Note: the PDK is modified. The flow below ran on ASAP7 with modified .lib files, in which the cells' delays, pin capacitances and power were randomly rescaled. The results are therefore not those of the original ASAP7. The other PDK files (.lef, .gds, wire RC) are unchanged.

`config.mk`:
```
export PLATFORM = asap7
export DESIGN_NAME = arm_mem_arbiter
export DESIGN_NICKNAME = d
export VERILOG_FILES = /design/src/rtl/arm_mem_pkg.sv /design/src/rtl/arm_rr_arbiter.sv /design/src/rtl/arm_mem_arbiter.sv
export SDC_FILE = /design/constraint.sdc
export NUM_CORES = 1
export LEC_CHECK = 0
export BC_NLDM_LIB_FILES = /design/modified/asap7sc7p5t_AO_RVT_FF_nldm_211120.lib /design/modified/asap7sc7p5t_INVBUF_RVT_FF_nldm_220122.lib /design/modified/asap7sc7p5t_OA_RVT_FF_nldm_211120.lib /design/modified/asap7sc7p5t_SIMPLE_RVT_FF_nldm_211120.lib /design/modified/asap7sc7p5t_SEQ_RVT_FF_nldm_220123.lib
export BUFFER_PORTS_ARGS = -buffer_cell BUFx4_ASAP7_75t_R
export CAP_MARGIN = 30
export CORE_UTILIZATION = 45
export CORNER = BC
export CTS_BUF_LIST = BUFx16f_ASAP7_75t_R
export CTS_CLUSTER_DIAMETER = 30
export CTS_CLUSTER_SIZE = 20
export DETAILED_ROUTE_END_ITERATION = 8
export PLACE_DENSITY_LB_ADDON = 0.1
export SLEW_MARGIN = 5
export SYNTH_ARGS = -nofsm -noshare
export SYNTH_HDL_FRONTEND = slang
export SYNTH_SLANG_ARGS = --single-unit
```
`constraint.sdc`:
```
# times in ps, capacitances in fF
create_clock -name clk -period 519 [get_ports clk]
set_clock_uncertainty 15 [all_clocks]
set_input_delay 51.9 -clock clk [delete_from_list [all_inputs] [get_ports clk]]
set_output_delay 51.9 -clock clk [all_outputs]
set_load 3 [all_outputs]
```
`src/rtl/arm_mem_pkg.sv`:
```
`default_nettype none
// +----------------------------------------------------------------------------+
// | Module      : arm_mem_pkg                                                  |
// | Description : Shared definitions for the ARM memory-port arbiter: FSM      |
// |               state encoding, requester IDs, memory region map and the     |
// |               big-endian byte-lane helpers.                                |
// | Ports       : none (package)                                               |
// | Revision    : 1.0 - initial release                                        |
// +----------------------------------------------------------------------------+
package arm_mem_pkg;

  // Arbiter FSM state encoding
  localparam logic [1:0] c_ST_IDLE   = 2'd0;
  localparam logic [1:0] c_ST_ACCESS = 2'd1;
  localparam logic [1:0] c_ST_MERGE  = 2'd2;
  localparam logic [1:0] c_ST_RESP   = 2'd3;

  // Requester IDs; also the bit index into the req/gnt vectors
  localparam logic c_REQ_IF = 1'b0;
  localparam logic c_REQ_LS = 1'b1;

  // Memory region map
  localparam logic [31:0] c_DATA_BASE = 32'h1000_0000;
  localparam logic [31:0] c_DATA_SIZE = 32'h0000_0100;
  localparam logic [31:0] c_TEXT_BASE = 32'h0000_0000;
  localparam logic [31:0] c_TEXT_SIZE = 32'h0000_0100;

  // Big-endian lane extract: offset 0 is the most significant byte.
  function automatic logic [7:0] lane_get(input logic [31:0] word, input logic [1:0] off);
    case (off)
      2'd0:    lane_get = word[31:24];
      2'd1:    lane_get = word[23:16];
      2'd2:    lane_get = word[15:8];
      default: lane_get = word[7:0];
    endcase
  endfunction

  // Big-endian lane replace: returns word with the selected byte swapped out.
  function automatic logic [31:0] lane_put(input logic [31:0] word, input logic [1:0] off,
                                           input logic [7:0] data);
    lane_put = word;
    case (off)
      2'd0:    lane_put[31:24] = data;
      2'd1:    lane_put[23:16] = data;
      2'd2:    lane_put[15:8]  = data;
      default: lane_put[7:0]   = data;
    endcase
  endfunction

endpackage
`default_nettype wire

```
`src/rtl/arm_rr_arbiter.sv`:
```
`default_nettype none
// +----------------------------------------------------------------------------+
// | Module      : arm_rr_arbiter                                               |
// | Description : Two-way round-robin arbiter with a registered pointer.       |
// |               A lone requester is always granted; on contention the        |
// |               pointer side wins and the pointer moves to the other side.   |
// | Ports       : clk, reset (async, active-high), req[1:0], advance           |
// |               (grant consumed this cycle), gnt[1:0] (one-hot grant)        |
// | Revision    : 1.0 - initial release                                        |
// +----------------------------------------------------------------------------+
module arm_rr_arbiter
  import arm_mem_pkg::*;
(
  input  logic       clk,
  input  logic       reset,
  input  logic [1:0] req,
  input  logic       advance,
  output logic [1:0] gnt
);

  // Side that wins the next contended grant
  logic r_ptr;

  always_comb begin
    gnt = 2'b00;
    case (req)
      2'b01:   gnt = 2'b01;
      2'b10:   gnt = 2'b10;
      2'b11:   gnt = (r_ptr == c_REQ_IF) ? 2'b01 : 2'b10;
      default: gnt = 2'b00;
    endcase
  end

  // The pointer only moves when a contended grant is actually taken.
  always_ff @(posedge clk or posedge reset) begin
    if (reset) begin
      r_ptr <= c_REQ_IF;
    end else if (advance && (&req)) begin
      r_ptr <= ~r_ptr;
    end
  end

endmodule
`default_nettype wire

```
`src/rtl/arm_mem_arbiter.sv`:
```
`default_nettype none
// +----------------------------------------------------------------------------+
// | Module      : arm_mem_arbiter                                              |
// | Description : Shares one word-wide memory port between instruction fetch   |
// |               (IF, word read) and load/store (LS, word/byte read/write).   |
// |               Round-robin grant, request capture, alignment check, and     |
// |               read-modify-write for byte stores (big-endian lanes).        |
// | Ports       : clk, reset (async, active-high)                              |
// |               IF : if_req, if_addr -> if_done, if_rdata, if_fault          |
// |               LS : ls_req, ls_addr, ls_we, ls_byte, ls_wdata               |
// |                    -> ls_done, ls_rdata, ls_fault                          |
// |               MEM: mem_addr, mem_wdata, mem_we <- mem_rdata, mem_excpt     |
// |               busy (not IDLE)                                              |
// | Options     : ARM_MEM_ARB_STATS_EN adds stat_if_grants, stat_ls_grants,    |
// |               stat_faults (16-bit saturating counters)                     |
// | Revision    : 1.0 - initial release                                        |
// +----------------------------------------------------------------------------+
module arm_mem_arbiter
  import arm_mem_pkg::*;
#(
  parameter int ADDR_W = 32,
  parameter int DATA_W = 32
) (
  input  logic              clk,
  input  logic              reset,
  input  logic              if_req,
  input  logic [ADDR_W-1:0] if_addr,
  output logic              if_done,
  output logic [DATA_W-1:0] if_rdata,
  output logic              if_fault,
  input  logic              ls_req,
  input  logic [ADDR_W-1:0] ls_addr,
  input  logic              ls_we,
  input  logic              ls_byte,
  input  logic [DATA_W-1:0] ls_wdata,
  output logic              ls_done,
  output logic [DATA_W-1:0] ls_rdata,
  output logic              ls_fault,
  output logic [ADDR_W-1:0] mem_addr,
  output logic [DATA_W-1:0] mem_wdata,
  output logic              mem_we,
  input  logic [DATA_W-1:0] mem_rdata,
  input  logic              mem_excpt,
  output logic              busy
`ifdef ARM_MEM_ARB_STATS_EN
  ,
  output logic [15:0]       stat_if_grants,
  output logic [15:0]       stat_ls_grants,
  output logic [15:0]       stat_faults
`endif
);

  logic [1:0]        r_state;
  logic [1:0]        w_state_nxt;
  logic [1:0]        w_gnt;
  logic              w_advance;
  logic              w_misalign;
  logic              r_sel;      // requester that owns the current transaction
  logic [ADDR_W-1:0] r_addr;
  logic              r_we;
  logic              r_byte;
  logic [DATA_W-1:0] r_wdata;
  logic [DATA_W-1:0] r_merge;    // word read in ACCESS for a byte store
  logic [DATA_W-1:0] r_rdata;
  logic              r_fault;
  logic [ADDR_W-1:0] w_addr_al;

  arm_rr_arbiter u_rr (
    .clk     (clk),
    .reset   (reset),
    .req     ({ls_req, if_req}),
    .advance (w_advance),
    .gnt     (w_gnt)
  );

  assign w_advance = (r_state == c_ST_IDLE) && (|w_gnt);
  assign w_addr_al = {r_addr[ADDR_W-1:2], 2'b00};

  // Fetches are always word accesses; byte LS accesses can never misalign.
  always_comb begin
    if (w_gnt[c_REQ_LS]) begin
      w_misalign = !ls_byte && (ls_addr[1:0] != 2'b00);
    end else begin
      w_misalign = (if_addr[1:0] != 2'b00);
    end
  end

  // State register
  always_ff @(posedge clk or posedge reset) begin
    if (reset) begin
      r_state <= c_ST_IDLE;
    end else begin
      r_state <= w_state_nxt;
    end
  end

  // Next-state logic
  always_comb begin
    w_state_nxt = r_state;
    case (r_state)
      c_ST_IDLE: begin
        if (w_advance) begin
          w_state_nxt = w_misalign ? c_ST_RESP : c_ST_ACCESS;
        end
      end
      c_ST_ACCESS: begin
        w_state_nxt = (!mem_excpt && r_we && r_byte) ? c_ST_MERGE : c_ST_RESP;
      end
      c_ST_MERGE: w_state_nxt = c_ST_RESP;
      default:    w_state_nxt = c_ST_IDLE;
    endcase
  end

  // Request capture and read-data path
  always_ff @(posedge clk or posedge reset) begin
    if (reset) begin
      r_sel   <= c_REQ_IF;
      r_addr  <= '0;
      r_we    <= 1'b0;
      r_byte  <= 1'b0;
      r_wdata <= '0;
      r_merge <= '0;
      r_rdata <= '0;
      r_fault <= 1'b0;
    end else begin
      case (r_state)
        c_ST_IDLE: begin
          if (w_advance) begin
            r_fault <= w_misalign;
            r_rdata <= '0;
            if (w_gnt[c_REQ_LS]) begin
              r_sel   <= c_REQ_LS;
              r_addr  <= ls_addr;
              r_we    <= ls_we;
              r_byte  <= ls_byte;
              r_wdata <= ls_wdata;
            end else begin
              r_sel   <= c_REQ_IF;
              r_addr  <= if_addr;
              r_we    <= 1'b0;
              r_byte  <= 1'b0;
              r_wdata <= '0;
            end
          end
        end
        c_ST_ACCESS: begin
          if (mem_excpt) begin
            r_fault <= 1'b1;
            r_rdata <= '0;
          end else if (!r_we) begin
            r_rdata <= r_byte ? {24'd0, lane_get(mem_rdata, r_addr[1:0])} : mem_rdata;
          end else if (r_byte) begin
            r_merge <= mem_rdata;
          end
        end
        default: ;
      endcase
    end
  end

  // Outputs: decoded from registered state so an async reset drops mem_we at once.
  always_comb begin
    mem_addr  = '0;
    mem_wdata = '0;
    mem_we    = 1'b0;
    if_done   = 1'b0;
    if_rdata  = '0;
    if_fault  = 1'b0;
    ls_done   = 1'b0;
    ls_rdata  = '0;
    ls_fault  = 1'b0;
    busy      = (r_state != c_ST_IDLE);
    case (r_state)
      c_ST_ACCESS: begin
        mem_addr = w_addr_al;
        if (r_we && !r_byte && !mem_excpt) begin
          mem_we    = 1'b1;
          mem_wdata = r_wdata;
        end
      end
      c_ST_MERGE: begin
        mem_addr  = w_addr_al;
        mem_we    = 1'b1;
        mem_wdata = lane_put(r_merge, r_addr[1:0], r_wdata[7:0]);
      end
      c_ST_RESP: begin
        if (r_sel == c_REQ_LS) begin
          ls_done  = 1'b1;
          ls_rdata = r_rdata;
          ls_fault = r_fault;
        end else begin
          if_done  = 1'b1;
          if_rdata = r_rdata;
          if_fault = r_fault;
        end
      end
      default: ;
    endcase
  end

`ifdef ARM_MEM_ARB_STATS_EN
  logic [15:0] r_stat_if;
  logic [15:0] r_stat_ls;
  logic [15:0] r_stat_flt;

  always_ff @(posedge clk or posedge reset) begin
    if (reset) begin
      r_stat_if  <= '0;
      r_stat_ls  <= '0;
      r_stat_flt <= '0;
    end else if (r_state == c_ST_RESP) begin
      if (r_sel == c_REQ_LS) begin
        if (r_stat_ls != 16'hFFFF) r_stat_ls <= r_stat_ls + 16'd1;
      end else begin
        if (r_stat_if != 16'hFFFF) r_stat_if <= r_stat_if + 16'd1;
      end
      if (r_fault && (r_stat_flt != 16'hFFFF)) r_stat_flt <= r_stat_flt + 16'd1;
    end
  end

  assign stat_if_grants = r_stat_if;
  assign stat_ls_grants = r_stat_ls;
  assign stat_faults    = r_stat_flt;
`endif

endmodule
`default_nettype wire

```
`asap7_excerpts/config.mk`:
```
# Some lines of asap7/config.mk
# The design's config.mk overrides what is set with ?=.
export DONT_USE_CELLS          = *x1p*_ASAP7* *xp*_ASAP7*
export DONT_USE_CELLS          += SDF* ICG*
export MIN_ROUTING_LAYER       ?= M2
export MIN_CLK_ROUTING_LAYER   ?= M4
export MAX_ROUTING_LAYER       ?= M7
```
`asap7_excerpts/tech.lef`:
```
# Some lines of asap7/lef/asap7_tech_1x_201209.lef
LAYER M1
  TYPE ROUTING ;
  DIRECTION VERTICAL ;
  PITCH 0.036 ;
  WIDTH 0.018 ;
END M1
LAYER M2
  TYPE ROUTING ;
  DIRECTION HORIZONTAL ;
  WIDTH 0.018 ;
  PITCH 0.045 0.036 ;
END M2
LAYER M3
  TYPE ROUTING ;
  DIRECTION VERTICAL ;
  PITCH 0.036 ;
  WIDTH 0.018 ;
END M3
LAYER M4
  TYPE ROUTING ;
  DIRECTION HORIZONTAL ;
  PITCH 0.048 ;
  WIDTH 0.024 ;
END M4
LAYER M5
  TYPE ROUTING ;
  DIRECTION VERTICAL ;
  PITCH 0.048 ;
  WIDTH 0.024 ;
END M5
LAYER M6
  TYPE ROUTING ;
  DIRECTION HORIZONTAL ;
  PITCH 0.064 ;
  WIDTH 0.032 ;
END M6
LAYER M7
  TYPE ROUTING ;
  DIRECTION VERTICAL ;
  PITCH 0.064 ;
  WIDTH 0.032 ;
  TYPE ROUTING ;
  DIRECTION VERTICAL ;
END M7
# Some lines of asap7/lef/asap7sc7p5t_28_R_1x_220121a.lef
SITE asap7sc7p5t
  CLASS CORE ;
  SIZE 0.054 BY 0.270 ;
END asap7sc7p5t
```
`asap7_excerpts/setRC.tcl`:
```
# Some lines of asap7/setRC.tcl
# Resistance in kohm and capacitance in fF, per um of wire. Final timing uses extracted values instead.
set_layer_rc -layer M2 -resistance 4.62311E-02 -capacitance 1.84542E-01
set_layer_rc -layer M3 -resistance 3.63251E-02 -capacitance 1.53955E-01
set_layer_rc -layer M4 -resistance 2.03083E-02 -capacitance 1.89434E-01
set_layer_rc -layer M5 -resistance 1.93005E-02 -capacitance 1.71593E-01
set_layer_rc -layer M6 -resistance 1.18619E-02 -capacitance 1.76146E-01
set_layer_rc -layer M7 -resistance 1.25311E-02 -capacitance 1.47030E-01
set_wire_rc -signal -resistance 3.23151E-02 -capacitance 1.73323E-01
set_wire_rc -clock -resistance 5.13971E-02 -capacitance 1.44549E-01
```
`asap7_excerpts/modified/cells.lib`:
```
/* modified .lib (not the original values) */
/* Excerpt of the modified library that the flow read. It holds, for a selection of cell families,
   the type with the most instances after synthesis of the first run. Some cells of the worst setup
   path after synthesis of the first run are included. Delay tables are given for some arcs of that
   path, cut to the rows and columns near its slews and loads. Further tables are examples, with
   their first few index points only. Units and nominal conditions, the same in each file, are given
   once. Everything else is left out. */
/* /design/modified/asap7sc7p5t_AO_RVT_FF_nldm_211120.lib (modified) */
library (asap7sc7p5t_AO_RVT_FF_nldm_211120) {
  delay_model : table_lookup;
  capacitive_load_unit (1,ff);
  leakage_power_unit : "1pW";
  time_unit : "1ps";
  voltage_unit : "1V";
  nom_voltage : 0.77;
  lu_table_template (delay_template_7x7_x1) {
    variable_1 : input_net_transition;
    variable_2 : total_output_net_capacitance;
  }
  cell (AO21x1_ASAP7_75t_R) {
    area : 0.08748;
    leakage_power () {
      value : 73.8136;
    }
    pin (Y) {
      direction : output;
      function : "(A1 * A2) + (B)";
      timing () {
        related_pin : "A1";
        timing_sense : positive_unate;
        timing_type : combinational;
        cell_rise (delay_template_7x7_x1) {
          index_1 ("5, 10, 20");
          index_2 ("0.72, 1.44");
          values ( \
            "7.3833, 8.74536", \
            "7.90902, 9.2733", \
            "8.77944, 10.1687" \
          );
        }
      }
    }
    pin (A1) {
      direction : input;
      capacitance : 0.713009;
    }
    pin (A2) {
      direction : input;
      capacitance : 0.729299;
    }
    pin (B) {
      direction : input;
      capacitance : 0.729632;
    }
  }
}
/* /design/modified/asap7sc7p5t_INVBUF_RVT_FF_nldm_220122.lib (modified) */
library (asap7sc7p5t_INVBUF_RVT_FF_nldm_211120) {
  lu_table_template (delay_template_7x7_x1) {
    variable_1 : input_net_transition;
    variable_2 : total_output_net_capacitance;
  }
  cell (BUFx2_ASAP7_75t_R) {
    area : 0.0729;
    leakage_power () {
      value : 54.7965;
    }
    pin (Y) {
      direction : output;
      function : "A";
      timing () {
        related_pin : "A";
        timing_sense : positive_unate;
        timing_type : combinational;
        cell_fall (delay_template_7x7_x1) {
          index_1 ("20, 40");
          index_2 ("5.76, 11.52, 23.04");
          values ( \
            "27.3102, 35.1046, 50.3214", \
            "32.975, 40.8718, 56.108" \
          );
        }
      }
    }
    pin (A) {
      direction : input;
      capacitance : 0.530879;
    }
  }
  cell (INVx1_ASAP7_75t_R) {
    area : 0.04374;
    leakage_power () {
      value : 21.2005;
    }
    pin (Y) {
      direction : output;
      function : "!A";
      timing () {
        related_pin : "A";
        timing_sense : negative_unate;
        timing_type : combinational;
        cell_rise (delay_template_7x7_x1) {
          index_1 ("5, 10, 20");
          index_2 ("0.72, 1.44");
          values ( \
            "3.91253, 5.40021", \
            "5.02593, 6.66703", \
            "6.60162, 8.7815" \
          );
        }
      }
    }
    pin (A) {
      direction : input;
      capacitance : 0.738413;
    }
  }
}
/* /design/modified/asap7sc7p5t_OA_RVT_FF_nldm_211120.lib (modified) */
library (asap7sc7p5t_OA_RVT_FF_nldm_211120) {
  lu_table_template (delay_template_7x7_x1) {
    variable_1 : input_net_transition;
    variable_2 : total_output_net_capacitance;
  }
  cell (OA21x2_ASAP7_75t_R) {
    area : 0.10206;
    leakage_power () {
      value : 123.129;
    }
    pin (Y) {
      direction : output;
      function : "(A1 * B) + (A2 * B)";
      timing () {
        related_pin : "A1";
        timing_sense : positive_unate;
        timing_type : combinational;
        cell_rise (delay_template_7x7_x1) {
          index_1 ("5, 10, 20");
          index_2 ("1.44, 2.88");
          values ( \
            "10.8883, 12.65", \
            "11.9057, 13.6678", \
            "13.8563, 15.6003" \
          );
        }
      }
    }
    pin (A1) {
      direction : input;
      capacitance : 0.624541;
    }
    pin (A2) {
      direction : input;
      capacitance : 0.654975;
    }
    pin (B) {
      direction : input;
      capacitance : 0.642684;
    }
  }
}
/* /design/modified/asap7sc7p5t_SIMPLE_RVT_FF_nldm_211120.lib (modified) */
library (asap7sc7p5t_SIMPLE_RVT_FF_nldm_250407) {
  lu_table_template (delay_template_7x7) {
    variable_1 : input_net_transition;
    variable_2 : total_output_net_capacitance;
  }
  power_lut_template (power_template_7x7) {
    variable_1 : input_transition_time;
    variable_2 : total_output_net_capacitance;
  }
  cell (AND3x1_ASAP7_75t_R) {
    area : 0.08748;
    cell_leakage_power : 83.827;
    leakage_power () {
      value : 83.827;
    }
    pin (Y) {
      direction : output;
      function : "(A * B * C)";
      timing () {
        related_pin : "A";
        timing_sense : positive_unate;
        timing_type : combinational;
        cell_rise (delay_template_7x7) {
          index_1 ("5, 10");
          index_2 ("0.72, 1.44, 2.88");
          values ( \
            "11.3844, 13.2347, 16.3941", \
            "12.292, 14.132, 17.2865" \
          );
        }
      }
      internal_power () {
        related_pin : "C";
        rise_power (power_template_7x7) {
          index_1 ("5, 10, 20");
          index_2 ("0.72, 1.44, 2.88");
          values ( \
            "0.37661, 0.386837, 0.399179", \
            "0.365505, 0.375622, 0.388002", \
            "0.355202, 0.36182, 0.372848" \
          );
        }
      }
    }
    pin (A) {
      direction : input;
      capacitance : 0.555324;
    }
    pin (B) {
      direction : input;
      capacitance : 0.52058;
    }
    pin (C) {
      direction : input;
      capacitance : 0.548604;
    }
  }
  cell (NAND2x1_ASAP7_75t_R) {
    area : 0.08748;
    cell_leakage_power : 74.4833;
    leakage_power () {
      value : 74.4833;
    }
    pin (Y) {
      direction : output;
      function : "(!A) + (!B)";
      timing () {
        related_pin : "A";
        timing_sense : negative_unate;
        timing_type : combinational;
        cell_rise (delay_template_7x7) {
          index_1 ("5, 10");
          index_2 ("0.72, 1.44, 2.88");
          values ( \
            "8.53043, 10.7329, 15.0142", \
            "10.3334, 12.549, 16.8595" \
          );
        }
      }
      internal_power () {
        related_pin : "B";
        rise_power (power_template_7x7) {
          index_1 ("5, 10");
          index_2 ("0.72, 1.44, 2.88");
          values ( \
            "0.251222, 0.274667, 0.296119", \
            "0.22913, 0.24947, 0.27313" \
          );
        }
      }
    }
    pin (A) {
      direction : input;
      capacitance : 1.12214;
    }
    pin (B) {
      direction : input;
      capacitance : 1.12377;
    }
  }
  cell (NOR2x1_ASAP7_75t_R) {
    area : 0.08748;
    cell_leakage_power : 61.4697;
    leakage_power () {
      value : 61.4697;
    }
    pin (Y) {
      direction : output;
      function : "(!A * !B)";
      timing () {
        related_pin : "B";
        timing_sense : negative_unate;
        timing_type : combinational;
        cell_rise (delay_template_7x7) {
          index_1 ("20, 40");
          index_2 ("1.44, 2.88, 5.76");
          values ( \
            "7.37955, 10.1484, 14.7943", \
            "9.3656, 12.981, 18.6559" \
          );
        }
      }
    }
    pin (A) {
      direction : input;
      capacitance : 1.00228;
    }
    pin (B) {
      direction : input;
      capacitance : 1.01585;
    }
  }
  cell (OR3x1_ASAP7_75t_R) {
    area : 0.08748;
    cell_leakage_power : 84.4558;
    leakage_power () {
      value : 84.4558;
    }
    pin (Y) {
      direction : output;
      function : "(A) + (B) + (C)";
      timing () {
        related_pin : "C";
        timing_sense : positive_unate;
        timing_type : combinational;
        cell_fall (delay_template_7x7) {
          index_1 ("20, 40");
          index_2 ("0.72, 1.44, 2.88");
          values ( \
            "17.8682, 19.9116, 23.3198", \
            "19.909, 22.0199, 25.5265" \
          );
        }
      }
    }
    pin (A) {
      direction : input;
      capacitance : 0.627547;
    }
    pin (B) {
      direction : input;
      capacitance : 0.58866;
    }
    pin (C) {
      direction : input;
      capacitance : 0.620417;
    }
  }
  cell (TIEHIx1_ASAP7_75t_R) {
    area : 0.04374;
    cell_leakage_power : 1.02052;
    leakage_power () {
      value : 1.02052;
    }
    pin (H) {
      direction : output;
      function : "1";
    }
  }
  cell (XNOR2x2_ASAP7_75t_R) {
    area : 0.16038;
    cell_leakage_power : 103.425;
    leakage_power () {
      value : 103.425;
    }
    pin (Y) {
      direction : output;
      function : "(A * B) + (!A * !B)";
      timing () {
        related_pin : "A";
        timing_sense : non_unate;
        timing_type : combinational;
        cell_rise (delay_template_7x7) {
          index_1 ("5, 10");
          index_2 ("1.44, 2.88, 5.76");
          values ( \
            "21.7721, 24.1528, 28.4272", \
            "22.9852, 25.3717, 29.6417" \
          );
        }
      }
    }
    pin (A) {
      direction : input;
      capacitance : 0.909082;
    }
    pin (B) {
      direction : input;
      capacitance : 0.852046;
    }
  }
}
/* /design/modified/asap7sc7p5t_SEQ_RVT_FF_nldm_220123.lib (modified) */
library (asap7sc7p5t_SEQ_RVT_FF_nldm_220123) {
  lu_table_template (delay_template_7x7) {
    variable_1 : input_net_transition;
    variable_2 : total_output_net_capacitance;
  }
  power_lut_template (passive_power_template_7x1) {
    variable_1 : input_transition_time;
  }
  cell (DFFASRHQNx1_ASAP7_75t_R) {
    area : 0.37908;
    leakage_power () {
      value : 144.91;
    }
    pin (QN) {
      direction : output;
      function : "IQN";
      timing () {
        related_pin : "CLK";
        timing_sense : non_unate;
        timing_type : rising_edge;
        cell_fall (delay_template_7x7) {
          index_1 ("5, 10");
          index_2 ("2.88, 5.76, 11.52");
          values ( \
            "47.6917, 57.5177, 73.3642", \
            "49.2604, 59.0834, 74.9293" \
          );
        }
      }
    }
    pin (CLK) {
      direction : input;
      capacitance : 0.493089;
      internal_power () {
        when : "(!D * !RESETN * !SETN * !QN)";
        rise_power (passive_power_template_7x1) {
          index_1 ("5, 10");
          values ( \
            "0.38802, 0.382406" \
          );
        }
      }
    }
    pin (D) {
      direction : input;
      capacitance : 0.61096;
    }
    pin (RESETN) {
      direction : input;
      capacitance : 0.786851;
    }
    pin (SETN) {
      direction : input;
      capacitance : 1.14117;
    }
    ff (IQN,IQNN) {
      clear : "!SETN";
      clocked_on : "CLK";
      next_state : "!D";
      preset : "!RESETN";
    }
  }
}
```
# results with the modified .lib
* Word-level counts from Yosys, hierarchy flattened
Cells that the tools add are included.
** Storage, ports and cells
- Register bits :: 135
- Input port bits :: 135
- Output and inout bits :: 134
- Logic and storage cells :: 89
** Cells by class
- Eq/ne operators :: 11
- Mux-type cells :: 42
- Bitwise gates (word level) :: 2
- Reductions and logical operators :: 24
** Operator list (number)
- $mux 32 :: 12
- $pmux 32 s2 :: 2
- $mux 8 :: 4
- $pmux 8 s3 :: 1
- $mux 1 :: 16
- $pmux 2 s3 :: 2
- $eq 2x2->1 const B :: 5
- $reduce_bool 2->1 :: 4
- $logic_and 1x1->1 :: 7
- $eq 2x1->1 const B :: 3
- $mux 2 :: 3
- $reduce_and 3->1 :: 2
- $logic_not 2->1 :: 2
- $pmux 1 s2 :: 2
- $reduce_and 2->1 :: 2
- $reduce_and 4->1 :: 1
- $reduce_or 2->1 :: 2
- $logic_not 1->1 :: 3
- $ne 3x3->1 const B :: 1
- $reduce_or 3->1 :: 1
- $ne 2x1->1 const B :: 1
- $ne 2x2->1 const B :: 1
- $not 1->1 :: 2

* Logic depth before layout (Yosys ltp)
Gate-level depths: netlist of the first run.
- Depth after elaboration :: 6
- Gate-level depth with buffers :: 7
- Mapped depth without buffers :: 4

* Hierarchy
Synthesis of the first run repeated with hierarchy kept, for this count alone.
** Unflattened totals
- Cells, all modules :: 825
- Area, all modules :: 112.485 um^2
** Modules (own cells, without submodules)
- arm_mem_arbiter :: instances 1, cells each 817, area an instance 111.493 um^2, seq. area each 50.797 um^2
- arm_rr_arbiter :: instances 1, cells each 8, area an instance 0.991 um^2, seq. area each 0.379 um^2

* Least setup slack after synthesis of the first run
Ideal clock, no wire load.
- Path kind :: reg-to-output
- Start point :: register r_state[0]
- End point :: output port ls_rdata[0]
- Arrival time :: 159.2 ps
- Data required time :: 452.1 ps
- Path slack :: 292.9 ps
- Stages on the path, launching flop included :: 6
- Buffers on the path :: 3
- Path through :: DFFASRHQNx1 > BUFx2 > OR3x1 > BUFx3 > BUFx3 > NOR2x1
** Between the ends
- Cells in the longest elaborated chain, start to end :: 2
** RTL lines
- start: declaration :: RTL line arm_mem_arbiter.sv:53 : logic [1:0] r_state;
- start signal: assignment :: RTL line arm_mem_arbiter.sv:91 : r_state <= c_ST_IDLE;
- start signal: assignment :: RTL line arm_mem_arbiter.sv:93 : r_state <= w_state_nxt;
- $eq 2x2->1 :: RTL line arm_mem_arbiter.sv:173 : case (r_state)
- $mux 32 :: RTL line arm_mem_arbiter.sv:173
- end: declaration :: RTL line arm_mem_arbiter.sv:37 : output logic [DATA_W-1:0] ls_rdata,
Every way passes these cells.

* Worst setup path in the final report of the first run
- Start point :: register r_addr[1]
- End point :: output port mem_wdata[8]
** Between the ends
- Cells in the longest elaborated chain, start to end :: 3
** RTL lines
- start: declaration :: RTL line arm_mem_arbiter.sv:59 : logic [ADDR_W-1:0] r_addr;
- start signal: assignment :: RTL line arm_mem_arbiter.sv:133 : r_addr <= ls_addr;
- start signal: assignment :: RTL line arm_mem_arbiter.sv:139 : r_addr <= if_addr;
- $eq 2x2->1 :: RTL line arm_mem_pkg.sv:42 : case (off)
- $mux 8 :: RTL line arm_mem_pkg.sv:42
- $pmux 32 s2 :: RTL line arm_mem_arbiter.sv:173
- end: declaration :: RTL line arm_mem_arbiter.sv:40 : output logic [DATA_W-1:0] mem_wdata,
Every way passes these cells.

* Use of the excerpt's cells after synthesis of the first run
** Instances and area
- DFFASRHQNx1 :: number 135, total area 51.176 um^2
- NAND2x1 :: number 96, total area 8.398 um^2
- AND3x1 :: number 92, total area 8.048 um^2
- AO21x1 :: number 78, total area 6.823 um^2
- OA21x2 :: number 74, total area 7.552 um^2
- INVx1 :: number 74, total area 3.237 um^2
- NOR2x1 :: number 72, total area 6.299 um^2
- BUFx2 :: number 52, total area 3.791 um^2
- OR3x1 :: number 33, total area 2.887 um^2
- XNOR2x2 :: number 2, total area 0.321 um^2
- TIEHIx1 :: number 1, total area 0.044 um^2
- types not in the excerpt (17) :: number 117, total area 14.390 um^2
- total :: number 826, total area 112.966 um^2

* Cell delays on the worst setup path before layout of the first run
Ideal clock, no wire load.
** Launch
- Path kind :: reg-to-output
- Launch clock arrival :: 0.0 ps
** Arc by arc
- DFFASRHQNx1 :: pins CLK -> QN, edge in and out rise -> fall, input transition 0.0 ps, fanout 4, output load 4.43 fF, cell delay 51.4 ps, output arrival 51.4 ps
- BUFx2 :: pins A -> Y, edge in and out fall -> fall, input transition 34.9 ps, fanout 10, output load 7.38 fF, cell delay 33.7 ps, output arrival 85.2 ps
- OR3x1 :: pins C -> Y, edge in and out fall -> fall, input transition 24.6 ps, fanout 1, output load 0.64 fF, cell delay 18.1 ps, output arrival 103.3 ps
- BUFx3 :: pins A -> Y, edge in and out fall -> fall, input transition 6.7 ps, fanout 7, output load 5.69 fF, cell delay 19.2 ps, output arrival 122.5 ps
- BUFx3 :: pins A -> Y, edge in and out fall -> fall, input transition 14.3 ps, fanout 10, output load 10.14 fF, cell delay 26.1 ps, output arrival 148.5 ps
- NOR2x1 :: pins B -> Y, edge in and out fall -> rise, input transition 22.4 ps, fanout 1, output load 3.00 fF, cell delay 10.7 ps, output arrival 159.2 ps
** At the end point
- Arrival time :: 159.2 ps
- Data required time :: 452.1 ps
- Path slack :: 292.9 ps

# results with the modified .lib
==> results of run 1 <==
-- worst paths after layout --
path,start,endpoint,depth (start not counted),slack [ps]
min reg2reg,r_wdata[31]$_DFFE_PP0P_,r_wdata[31]$_DFFE_PP0P_,2,26
min in group asynchronous,reset,r_merge[31]$_DFFE_PP0P_,2,6
max in group asynchronous,reset,r_addr[10]$_DFFE_PP0P_,3,406
min,mem_rdata[5],r_merge[5]$_DFFE_PP0P_,2,3
max reg2reg,r_state[0]$_DFFE_PP0P_,r_merge[3]$_DFFE_PP0P_,6,227
max,r_addr[1]$_DFFE_PP0P_,mem_wdata[8],5,150
-- worst reg2reg max path, delay by kind of cell (launching register included) --
kind	cells	stage delay, ps
compound gates	1	12
flops	1	81
simple gates	3	90
buf+inv	2	78
-- power by group through the flow --
stage / clock (mW) / combinational (mW) / sequential (mW)
2_1_floorplan: 0 / 1.02 / 0.855
3_3_place_gp: 0 / 1.38 / 0.901
3_5_place_dp: 0 / 1.39 / 0.900
4_1_cts: 0.716 / 1.40 / 0.893
5_1_grt: 0.730 / 1.46 / 0.902
6_report: 0.713 / 1.40 / 0.894
-- per-layer routing --
layer | track usage (%) | routed length, µm | vias up | part of all wire (%)
M1 | - | - | 3460 | -
M7 | 0 | 0 | - | 0
M4 | 4.72 | 403 | 190 | 12
M6 | 0 | 2 | 0 | 0.062
M3 | 23.4 | 1520 | 776 | 47
M2 | 27.7 | 1130 | 5143 | 35
M5 | 4.25 | 173 | 2 | 5.4
-- placed cells by master (no fill, tap or decap), types with 2 or more instances in the layout --
master       netlist  routed
XNOR2x2            2       2
BUFx2             52      38
OR2x2              4       4
AND3x1            92      92
OA211x2            9       9
AND2x2            10      10
TIEHIx1            1     135
NOR2x1            72      72
AO22x1            24      24
BUFx4              0     266
AO22x2            10      10
AO21x1            78      78
NAND2x1           96      96
INVx4              0       3
INVx1             74      75
AO32x1            24      24
OAI22x1            8       8
INVx5              0       2
AOI21x1            3       3
TIELOx1            1       2
OA21x2            74      74
BUFx16f            0      28
OR3x1             33      33
INVx2              0       2
BUFx3              9       6
OAI21x1            2       2
DFFASRHQNx1      135     135
-- area by class of cell --
type	count	share of cell area [%]
Tie cell	137	3.84
Clock inverter	8	0.392
Multi-Input combinational cell	544	33.4
Sequential cell	135	32.8
Clock buffer	24	4.93
Inverter	74	2.08
Timing Repair Buffer	315	20.4
Tap cell	116	2.16
-- kinds of logic (layout without fill, tap and decap cells) --
family / Yosys count / in the layout
simple gates: 309 / 309
compound gates: 233 / 233
other cells: 2 / 137
buf+inv: 145 / 421
flops: 135 / 135
xor+xnor: 2 / 2
-- sequential cells by signal, indices dropped and copies added (netlist names) --
name	flops
r_state	2
r_wdata	32
r_merge	32
r_byte	1
r_fault	1
r_addr	32
u_rr.r_ptr	1
r_rdata	32
r_sel	1
r_we	1
==> metrics.csv, run 1 <==
stage,metric,value,unit
outcome,status,"complete, no violations",
setup_path,crit_arrival,302,ps
cells_and_area,final_area,156,µm²
sta,fin_crit_sh,71.1,%
floorplan,row_count,58,
cells_and_area,area_delta_synth_final,38.3,%
placement,portBuffers,266,
sta,setup_total_negative_slack,0,ps
setup_path,crit_chain,INVx1 -> NAND2x1 -> NAND2x1 -> AO32x1 -> BUFx4,
pwr,p_seq_share,29.7,%
setup_path,slowest_delay,87,ps
grt,grt-ovfl-total,0,
logic_synthesis,synth_top_flop_cell,DFFASRHQNx1,
drt,drt_iter0_drc,271,
floorplan,die_area,318,µm²
pwr,irDropWorstVdd,7.03,mV
floorplan,die_w,17.8,µm
logic_synthesis,synthTopCellsByCount,"DFFASRHQNx1, NAND2x1, AND3x1",
drt,drc,0,
sta,rsz0062_at_grt,false,
sta,holdWs,3.14,ps
cts,clk_pin_slew,10,ps
setup_path,crit_slowest_cell,DFFASRHQNx1,
logic_synthesis,avgSynthCellArea,0.137,µm²
logic_synthesis,synth_compound_gate_area_share,21.9,%
logic_synthesis,synth_cells,826,
logic_synthesis,yosys.area.top_type,DFFASRHQNx1,
flow_run,max_cap_violations,0,
pwr,comb_power_share,46.6,%
logic_synthesis,synth_comb_area_leader,simple AND/OR/NAND/NOR gates,
setup_path,start_kind,flip-flop,
cts,clock_path_buffers,2,
logic_synthesis,synth.distinct_cells,28,
sta,period_needed,369,ps
logic_synthesis,ys_seq_area_share,45.3,%
pwr,internal-power,1.96,mW
setup_path,end_kind,output port,
setup_path,crit_buf_inv,2,
floorplan,die_h,17.8,µm
cts,clk_latency,53,ps
cts,cts.sinks,135,
sta,timing.fmax,2710,MHz
cts,clock-root-buffer,BUFx16f,
logic_synthesis,async_flop_share,100,%
setup_path,critical_path.top_delay_family,flip-flops,
grt,grt_max_degree,51,
cts,cts-resized-gates,0,
logic_synthesis,synth_area_leaders,"DFFASRHQNx1, NAND2x1, AND3x1",
cts,postCtsHoldBufs,36,
logic_synthesis,synth-adder-area-share,0,%
floorplan,io_pins,269,
grt,grtUsageTotal,12.2,%
setup_path,crit_type,reg2out,
drt,wl,3.23,mm
cells_and_area,multi_input_area,52.3,µm²
sta,tightest_slew,179,ps
logic_synthesis,netlist.area_leader.share,45.3,%
cts,cts_tree,built,
cells_and_area,drive_gt1_share,36.9,%
logic_synthesis,yosys.area_share.simple,24.0,%
logic_synthesis,ys_warn_count,1,
cts,ctsHtreeMaxLevel,4,
setup_path,worst_ep_required_time,452,ps
pwr,power.share.clock,23.7,%
sta,hold_viol,0,
drt,vias,9571,
cells_and_area,seqCellArea,51.2,µm²
setup_path,cpMostUsedCell,NAND2x1,
pwr,switching_share,34.8,%
drt,via_per_inst,7.07,
floorplan,core-area,247,µm²
cts,cts_made_buffers,17,
drt,first_pass_iters,6,
cells_and_area,utilization,63.3,%
grt,grt_pass1_vias,8662,
pwr,power_density,19300,mW/mm²
logic_synthesis,synth-seq-cells,135,
logic_synthesis,synth_xor_area_share,0.284,%
cells_and_area,layout.nets,1359,
grt,grt_pass1_wl,4.88,mm
sta,fin_ws,150,ps
floorplan,start_util,45.7,%
cells_and_area,n_fill_cell,1389,
pwr,power.switching,1.05,mW
placement,place_ws,209,ps
placement,dp_cells,1283,
pwr,finalPower,3.01,mW
setup_path,path_max_fanout,21,
placement,placed_area,145,µm²
placement,hpwl,2.40,mm
sta,maxSlewViolCount,0,
logic_synthesis,yosysMostFrequentCell,DFFASRHQNx1,
cells_and_area,fin_cells,1353,
placement,place.gp.congestion,0.584,
cts,cts_setup_buffers,0,
worst_hold_path,worstHoldPathType,in2reg,
sta,setup-violations-final,0,
logic_synthesis,syn_area,113,µm²
drt,routedWlPerCell,2.39,µm
drt,final_antenna_net_count,0,
pwr,leakage,72.4,nW
cells_and_area,diodes,0,
sta,maxSlewHeadroom,44.1,%
Power figures use the tool's default switching activity.
==> inputs of run 2 (changes only) <==
--- a/config.mk
+++ b/config.mk
@@ -5,6 +5,7 @@
 export SDC_FILE = /design/constraint.sdc
 export NUM_CORES = 1
 export LEC_CHECK = 0
+export ABC_AREA = 1
 export BC_NLDM_LIB_FILES = /design/modified/asap7sc7p5t_AO_RVT_FF_nldm_211120.lib /design/modified/asap7sc7p5t_INVBUF_RVT_FF_nldm_220122.lib /design/modified/asap7sc7p5t_OA_RVT_FF_nldm_211120.lib /design/modified/asap7sc7p5t_SIMPLE_RVT_FF_nldm_211120.lib /design/modified/asap7sc7p5t_SEQ_RVT_FF_nldm_220123.lib
 export BUFFER_PORTS_ARGS = -buffer_cell BUFx4_ASAP7_75t_R
 export CAP_MARGIN = 30
==> constraint.sdc (replaced) <==
# times in ps, capacitances in fF
create_clock -name clk -period 330 [get_ports clk]
set_clock_uncertainty 15 [all_clocks]
set_input_delay 33 -clock clk [delete_from_list [all_inputs] [get_ports clk]]
set_output_delay 33 -clock clk [all_outputs]
set_load 3 [all_outputs]
# results with the modified .lib
==> run 2 against run 1 <==
  * The run now ends with negative hold slack unresolved
  * Largest cell class unchanged
  * Synthesized area grew 7.8%
  * Sequential share of layout area decreased by 4.9 points
  * Design area up 18%
  * Final cell count is 25% higher
  * Setup slack worse by 130 ps
  * Wire length increased by 7.7%
  * Combinational power up 74%
  * Worst hold slack got worse by 4.3 ps
  * Register-to-register slack got worse by 150 ps
==> metrics.csv, run 2 <==
stage,metric,value,unit,change
cts,cts-resized-gates,0,,unchanged
cells_and_area,utilization,69.1,%,was 63.3%
cells_and_area,layout.nets,1690,,"was 1,359"
logic_synthesis,yosys.area.top_type,DFFASRHQNx1,,unchanged
grt,grtUsageTotal,12.2,%,about the same
drt,first_pass_iters,4,,was 6
sta,tightest_slew,137,ps,was 179 ps
cts,ctsHtreeMaxLevel,4,,unchanged
pwr,leakage,79.4,nW,was 72.4 nW
cts,cts.sinks,135,,unchanged
setup_path,crit_arrival,257,ps,was 302 ps
cts,clock_path_buffers,2,,unchanged
floorplan,die_w,18.4,µm,was 17.8 µm
logic_synthesis,synth.distinct_cells,29,,was 28
floorplan,core-area,266,µm²,was 247 µm²
cells_and_area,drive_gt1_share,41.3,%,was 36.9%
pwr,power_density,26200,mW/mm²,"was 19,300 mW/mm²"
logic_synthesis,synth_top_flop_cell,DFFASRHQNx1,,unchanged
setup_path,r2r_slack,79,ps,was 227 ps
setup_path,crit_type,reg2out,,unchanged
grt,grt-ovfl-total,0,,unchanged
sta,setup_total_negative_slack,0,ps,unchanged
logic_synthesis,synth_cells,879,,was 826
logic_synthesis,netlist.area_leader.share,42.0,%,was 45.3%
drt,wl,3.48,mm,was 3.23 mm
logic_synthesis,ys_seq_area_share,42.0,%,was 45.3%
logic_synthesis,avgSynthCellArea,0.139,µm²,was 0.137 µm²
cells_and_area,final_area,184,µm²,was 156 µm²
setup_path,end_kind,output port,,unchanged
setup_path,start_kind,flip-flop,,unchanged
flow_run,max_cap_violations,0,,unchanged
logic_synthesis,synth-adder-area-share,0,%,unchanged
setup_path,path_max_fanout,30,,was 21
floorplan,start_util,45.8,%,was 45.7%
sta,period_needed,305,ps,
floorplan,io_pins,269,,unchanged
logic_synthesis,ys_warn_count,1,,unchanged
sta,hold_viol,1,,was 0
placement,placed_area,154,µm²,was 145 µm²
drt,via_per_inst,6.56,,was 7.07
drt,drc,0,,unchanged
floorplan,row_count,60,,was 58
outcome,status,finished with violations,,"was complete, no violations"
sta,maxSlewHeadroom,57.3,%,was 44.1%
placement,hpwl,2.40,mm,about the same
cts,cts_made_buffers,17,,unchanged
setup_path,worst_ep_required_time,282,ps,was 452 ps
sta,rsz0062_at_grt,false,,unchanged
floorplan,die_area,340,µm²,was 318 µm²
drt,routedWlPerCell,2.06,µm,was 2.39 µm
cts,clock-root-buffer,BUFx16f,,unchanged
logic_synthesis,synth_area_leaders,"DFFASRHQNx1, NOR2x1, AND3x1",,"was DFFASRHQNx1, NAND2x1, AND3x1"
pwr,irDropWorstVdd,10.8,mV,was 7.03 mV
drt,final_antenna_net_count,0,,unchanged
outcome,violations,negative hold slack,,
drt,drt_iter0_drc,197,,was 271
cts,clk_latency,60,ps,was 53 ps
drt,vias,11100,,"was 9,571"
placement,portBuffers,266,,unchanged
logic_synthesis,synth_xor_area_share,0.263,%,was 0.284%
logic_synthesis,synth_comb_area_leader,compound AO/OA/AOI/OAI gates,,was simple AND/OR/NAND/NOR gates
cts,cts_tree,built,,unchanged
logic_synthesis,async_flop_share,100,%,unchanged
logic_synthesis,synth_compound_gate_area_share,27.4,%,was 21.9%
logic_synthesis,syn_area,122,µm²,was 113 µm²
cts,clk_pin_slew,12,ps,was 10 ps
grt,grt_max_degree,50,,was 51
logic_synthesis,synthTopCellsByCount,"DFFASRHQNx1, NOR2x1, AND3x1",,"was DFFASRHQNx1, NAND2x1, AND3x1"
sta,fin_crit_sh,92.6,%,
worst_hold_path,worstHoldPathType,in2reg,,unchanged
logic_synthesis,yosys.area_share.simple,20.3,%,was 24.0%
sta,setup-violations-final,0,,unchanged
cells_and_area,area_delta_synth_final,51.0,%,was 38.3%
floorplan,die_h,18.4,µm,was 17.8 µm
grt,grt_pass1_vias,10500,,"was 8,662"
cells_and_area,final_cell_mix,"BUFx2, BUFx4, NOR2x1, DFFASRHQNx1, TIEHIx1",,"was BUFx4, DFFASRHQNx1, TIEHIx1"
sta,maxSlewViolCount,0,,unchanged
sta,holdWs,-1.12,ps,was 3.14 ps
placement,place.gp.congestion,0.565,,was 0.584
logic_synthesis,synth-seq-cells,135,,unchanged
cells_and_area,diodes,0,,unchanged
sta,timing.fmax,3270,MHz,
grt,grt_pass1_wl,5.37,mm,was 4.88 mm
cells_and_area,final_common_cell,BUFx2,,was BUFx4
-- run 2: layout make-up --
class	count	area, µm²
Tie cell	137	5.99
Timing Repair Buffer	594	51.9
Clock inverter	11	0.875
Clock buffer	21	6.74
Inverter	117	5.26
Tap cell	120	3.50
Sequential cell	135	51.2
Fill cell	1378	82.1
Multi-Input combinational cell	553	58.4
-- run 2: worst paths after layout --
path | startpoint | to | depth (start not counted)
worst max-delay path | r_state[0]$_DFFE_PP0P_ | mem_addr[6] | 3
worst min-delay path | mem_rdata[18] | r_rdata[2]$_DFFE_PP0P_ | 6
worst max register to register | r_state[0]$_DFFE_PP0P_ | r_addr[9]$_DFFE_PP0P_ | 8
worst min register to register | r_merge[24]$_DFFE_PP0P_ | r_merge[24]$_DFFE_PP0P_ | 1
max in group asynchronous | reset | r_merge[31]$_DFFE_PP0P_ | 4
min in group asynchronous | reset | r_addr[5]$_DFFE_PP0P_ | 3
-- run 2: metal layers --
layer / wire (µm) / up-vias / track usage (%) / part of all wire, %
M4: 319 / 186 / 3.78 / 9.2
M3: 1840 / 750 / 26.5 / 53
M1: - / 4181 / - / -
M6: 0 / 0 / 0 / 0
M5: 166 / 0 / 4.16 / 4.8
M7: 0 / - / 0 / 0
M2: 1150 / 5961 / 25.0 / 33
-- run 2: worst max-delay path, cell delays in order, from the launching register on --
cell	delay, ps
DFFASRHQNx1	69
XNOR2x2	75
NOR2x1	10
BUFx4	25
-- run 2: kinds of logic after synthesis --
| kind of cell | count (synthesis) |
|---|---|
| compound gates | 277 |
| flops | 135 |
| buf+inv | 189 |
| simple gates | 274 |
| other cells | 2 |
| xor+xnor | 2 |
-- run 2: where the power goes --
part           total (mW)  internal [mW]  switching [mW]  leakage (nW)
Sequential           1.36           1.11           0.248          11.5
Clock                1.04          0.725           0.310          4.72
Combinational        2.43           1.15            1.29          63.3
-- run 2: per-stage QoR --
step           std cells  setup WS, ps  power (mW)
6_report            1688          24.6        4.83
5_1_grt             1688          15.9        4.96
3_5_place_dp        1347          92.3        3.56
4_1_cts             1656          34.8        4.78
3_3_place_gp        1347          94.4        3.55
2_1_floorplan       1014          98.4        3.00
-- run 2: what timing repair did --
item / 4_1_cts / 5_1_grt
hold endpoints to repair: 170 / 29
hold buffers: 277 / 32
setup buffers: 0 / 0
==> inputs of run 3 (changes only) <==
--- a/config.mk
+++ b/config.mk
@@ -5,7 +5,6 @@
 export SDC_FILE = /design/constraint.sdc
 export NUM_CORES = 1
 export LEC_CHECK = 0
-export ABC_AREA = 1
 export BC_NLDM_LIB_FILES = /design/modified/asap7sc7p5t_AO_RVT_FF_nldm_211120.lib /design/modified/asap7sc7p5t_INVBUF_RVT_FF_nldm_220122.lib /design/modified/asap7sc7p5t_OA_RVT_FF_nldm_211120.lib /design/modified/asap7sc7p5t_SIMPLE_RVT_FF_nldm_211120.lib /design/modified/asap7sc7p5t_SEQ_RVT_FF_nldm_220123.lib
 export BUFFER_PORTS_ARGS = -buffer_cell BUFx4_ASAP7_75t_R
 export CAP_MARGIN = 30
# results with the modified .lib
==> run 3 against run 2 <==
  * The flow now finishes without violations
  * Maximum frequency is 3.0% lower
  * Die area is 6.4% lower
  * Clock power is 6% lower
  * Global-route usage is 0.32 points higher
  * Final cell count is 10% lower
  * Non-clock buffer count is 112 lower
  * First-iteration DRC count is 14% higher
  * Combinational power is 5% lower
  * Clock-buffer cell count is 1 lower
  * Register-to-register slack worse by 8 ps
  * Utilization is 1.6 points lower
==> metrics.csv, run 3 (same netlist as run 1, synthesis figures left out) <==
stage,metric,value,unit,change
cts,clk_pin_slew,10,ps,was 12 ps
pwr,comb_power_share,49.3,%,was 50.4%
sta,period_needed,315,ps,was 305 ps
setup_path,crit_arrival,267,ps,was 257 ps
drt,wl,3.32,mm,was 3.48 mm
cells_and_area,utilization,67.5,%,was 69.1%
setup_path,r2r_cells,5,,was 8
drt,via_per_inst,6.74,,was 6.56
setup_path,r2r_slack,71,ps,was 79 ps
flow_run,max_cap_violations,0,,unchanged
worst_hold_path,worstHoldPathType,in2reg,,unchanged
drt,m2Wirelength,1.14,mm,was 1.15 mm
pwr,irDropWorstVdd,10.9,mV,was 10.8 mV
grt,grt_pass1_vias,9607,,"was 10,500"
setup_path,crit_type,reg2out,,unchanged
sta,rsz0062_at_grt,false,,unchanged
sta,setup_total_negative_slack,0,ps,unchanged
pwr,finalPower,4.67,mW,was 4.83 mW
drt,wl_m4,405,µm,was 319 µm
drt,final_antenna_net_count,0,,unchanged
cells_and_area,fin_cells,1520,,"was 1,688"
floorplan,io_pins,269,,unchanged
setup_path,crit_start,r_state[1]$_DFFE_PP0P_,,was r_state[0]$_DFFE_PP0P_
cts,cts.sinks,135,,unchanged
cts,clock_path_buffers,2,,unchanged
grt,grtUsageTotal,12.5,%,was 12.2%
grt,grt-ovfl-total,0,,unchanged
floorplan,die_area,318,µm²,was 340 µm²
floorplan,die_h,17.8,µm,was 18.4 µm
pwr,internal-power,3.01,mW,was 2.98 mW
pwr,leakage,75.4,nW,was 79.4 nW
cells_and_area,final_cell_mix,"BUFx4, BUFx2, DFFASRHQNx1, TIEHIx1, NAND2x1",,"was BUFx2, BUFx4, NOR2x1, DFFASRHQNx1, TIEHIx1"
cts,clock-root-buffer,BUFx16f,,unchanged
drt,wl_m3,1.62,mm,was 1.84 mm
sta,hold_viol,0,,was 1
outcome,status,"complete, no violations",,was finished with violations
placement,hpwl,2.38,mm,was 2.40 mm
grt,grt_max_degree,65,,was 50
sta,setup-violations-final,0,,unchanged
floorplan,die_w,17.8,µm,was 18.4 µm
setup_path,path_max_fanout,23,,was 30
pwr,power.switching,1.66,mW,was 1.85 mW
sta,maxSlewViolCount,0,,unchanged
setup_path,worst_ep_required_time,282,ps,about the same
setup_path,end_kind,output port,,unchanged
setup_path,reg2reg_from,r_state[0]$_DFFE_PP0P_,,unchanged
sta,tightest_slew,122,ps,was 137 ps
cells_and_area,final_common_cell,BUFx4,,was BUFx2
pwr,switching_share,35.6,%,was 38.2%
cts,cts_tree,built,,unchanged
cells_and_area,drive_gt1_share,44.3,%,was 41.3%
floorplan,row_count,58,,was 60
pwr,power.share.clock,21.0,%,was 21.4%
sta,holdWs,1.44,ps,was -1.12 ps
placement,dp_cells,1289,,"was 1,347"
drt,vias,10300,,"was 11,100"
cells_and_area,area_delta_synth_final,47.6,%,was 51.0%
floorplan,core-area,247,µm²,was 266 µm²
drt,drt_iter0_drc,224,,was 197
pwr,power_density,28000,mW/mm²,"was 26,200 mW/mm²"
grt,grt_pass1_wl,5.11,mm,was 5.37 mm
drt,first_pass_iters,4,,unchanged
sta,timing.fmax,3180,MHz,was 3270 MHz
cells_and_area,layout.nets,1526,,"was 1,690"
cts,cts_made_buffers,17,,unchanged
sta,maxSlewHeadroom,61.8,%,was 57.3%
placement,portBuffers,266,,unchanged
pwr,p_seq_share,29.7,%,was 28.1%
setup_path,start_kind,flip-flop,,unchanged
sta,fin_crit_sh,95.4,%,was 92.6%
cells_and_area,diodes,0,,unchanged
drt,routedWlPerCell,2.19,µm,was 2.06 µm
setup_path,endpoint,mem_wdata[2],,was mem_addr[6]
floorplan,start_util,45.7,%,was 45.8%
placement,place.gp.congestion,0.583,,was 0.565
cts,clk_latency,50,ps,was 60 ps
setup_path,r2r-end,r_addr[4]$_DFFE_PP0P_,,was r_addr[9]$_DFFE_PP0P_
cts,ctsHtreeMaxLevel,4,,unchanged
drt,drc,0,,unchanged
==> run 3: changes by cell type in the layout (fill, tap and decap cells not counted), moves of 63 or more <==
cell / delta
OAI21x1: -64
NAND2x1: +96
OA21x2: +72
NOR2x1: -63
BUFx2: -110
==> run 3: area by class of cell <==
class | count | area [µm²]
Timing Repair Buffer | 482 | 43.5
Fill cell | 1330 | 80.2
Inverter | 74 | 3.25
Tap cell | 116 | 3.38
Clock inverter | 12 | 0.787
Clock buffer | 20 | 6.42
Multi-Input combinational cell | 544 | 52.3
Tie cell | 137 | 5.99
Sequential cell | 135 | 51.2
==> run 3: worst max-delay path: stages (launching register included) <==
cell and delay [ps]:
DFFASRHQNx1 67, INVx1 25, AND2x2 28, NAND2x1 52, OAI22x1 11, BUFx4 25
==> run 3: through the flow <==
stage	setup slack, ps	cell area (µm²)
3_3_place_gp	75.2	145
6_report	15.2	167
2_1_floorplan	98.4	119
3_5_place_dp	72.5	145
4_1_cts	15.9	167
5_1_grt	5.92	167
==> run 3: power groups by stage <==
stage | Combinational, mW | Clock (mW) | Sequential (mW)
2_1_floorplan | 1.60 | 0 | 1.34
3_3_place_gp | 2.21 | 0 | 1.40
3_5_place_dp | 2.21 | 0 | 1.40
4_1_cts | 2.30 | 0.984 | 1.39
5_1_grt | 2.39 | 1.00 | 1.41
6_report | 2.30 | 0.981 | 1.39
==> run 3: worst min path at each step <==
stage | cells after the start | slack [ps] | start | endpoint
after floorplan | 1 | 15 | ls_wdata[10] | r_wdata[10]$_DFFE_PP0P_
final | 3 | 1 | mem_rdata[19] | r_merge[19]$_DFFE_PP0P_
after CTS | 4 | 0.06 | mem_rdata[31] | r_rdata[31]$_DFFE_PP0P_
after global placement | 2 | 26 | r_wdata[24]$_DFFE_PP0P_ | r_wdata[24]$_DFFE_PP0P_
after detailed placement | 2 | 26 | r_wdata[29]$_DFFE_PP0P_ | r_wdata[29]$_DFFE_PP0P_
after global routing | 3 | 0.1 | mem_rdata[19] | r_merge[19]$_DFFE_PP0P_
==> run 3: repair_timing <==
action	CTS	global route
setup buffers	0	0
gates resized for setup	0	0
hold endpoints to repair	164	0
hold buffers	199	0
==> run 3: metal layers <==
metal  up-vias  GRT usage, %  part of all wire (%)
M3         779          25.2                    49
M2        5492          27.9                    34
M5           2          3.60                   4.5
M7           -             0                     0
M1        3794             -                     -
M6           2             0                     0
M4         183          4.93                    12
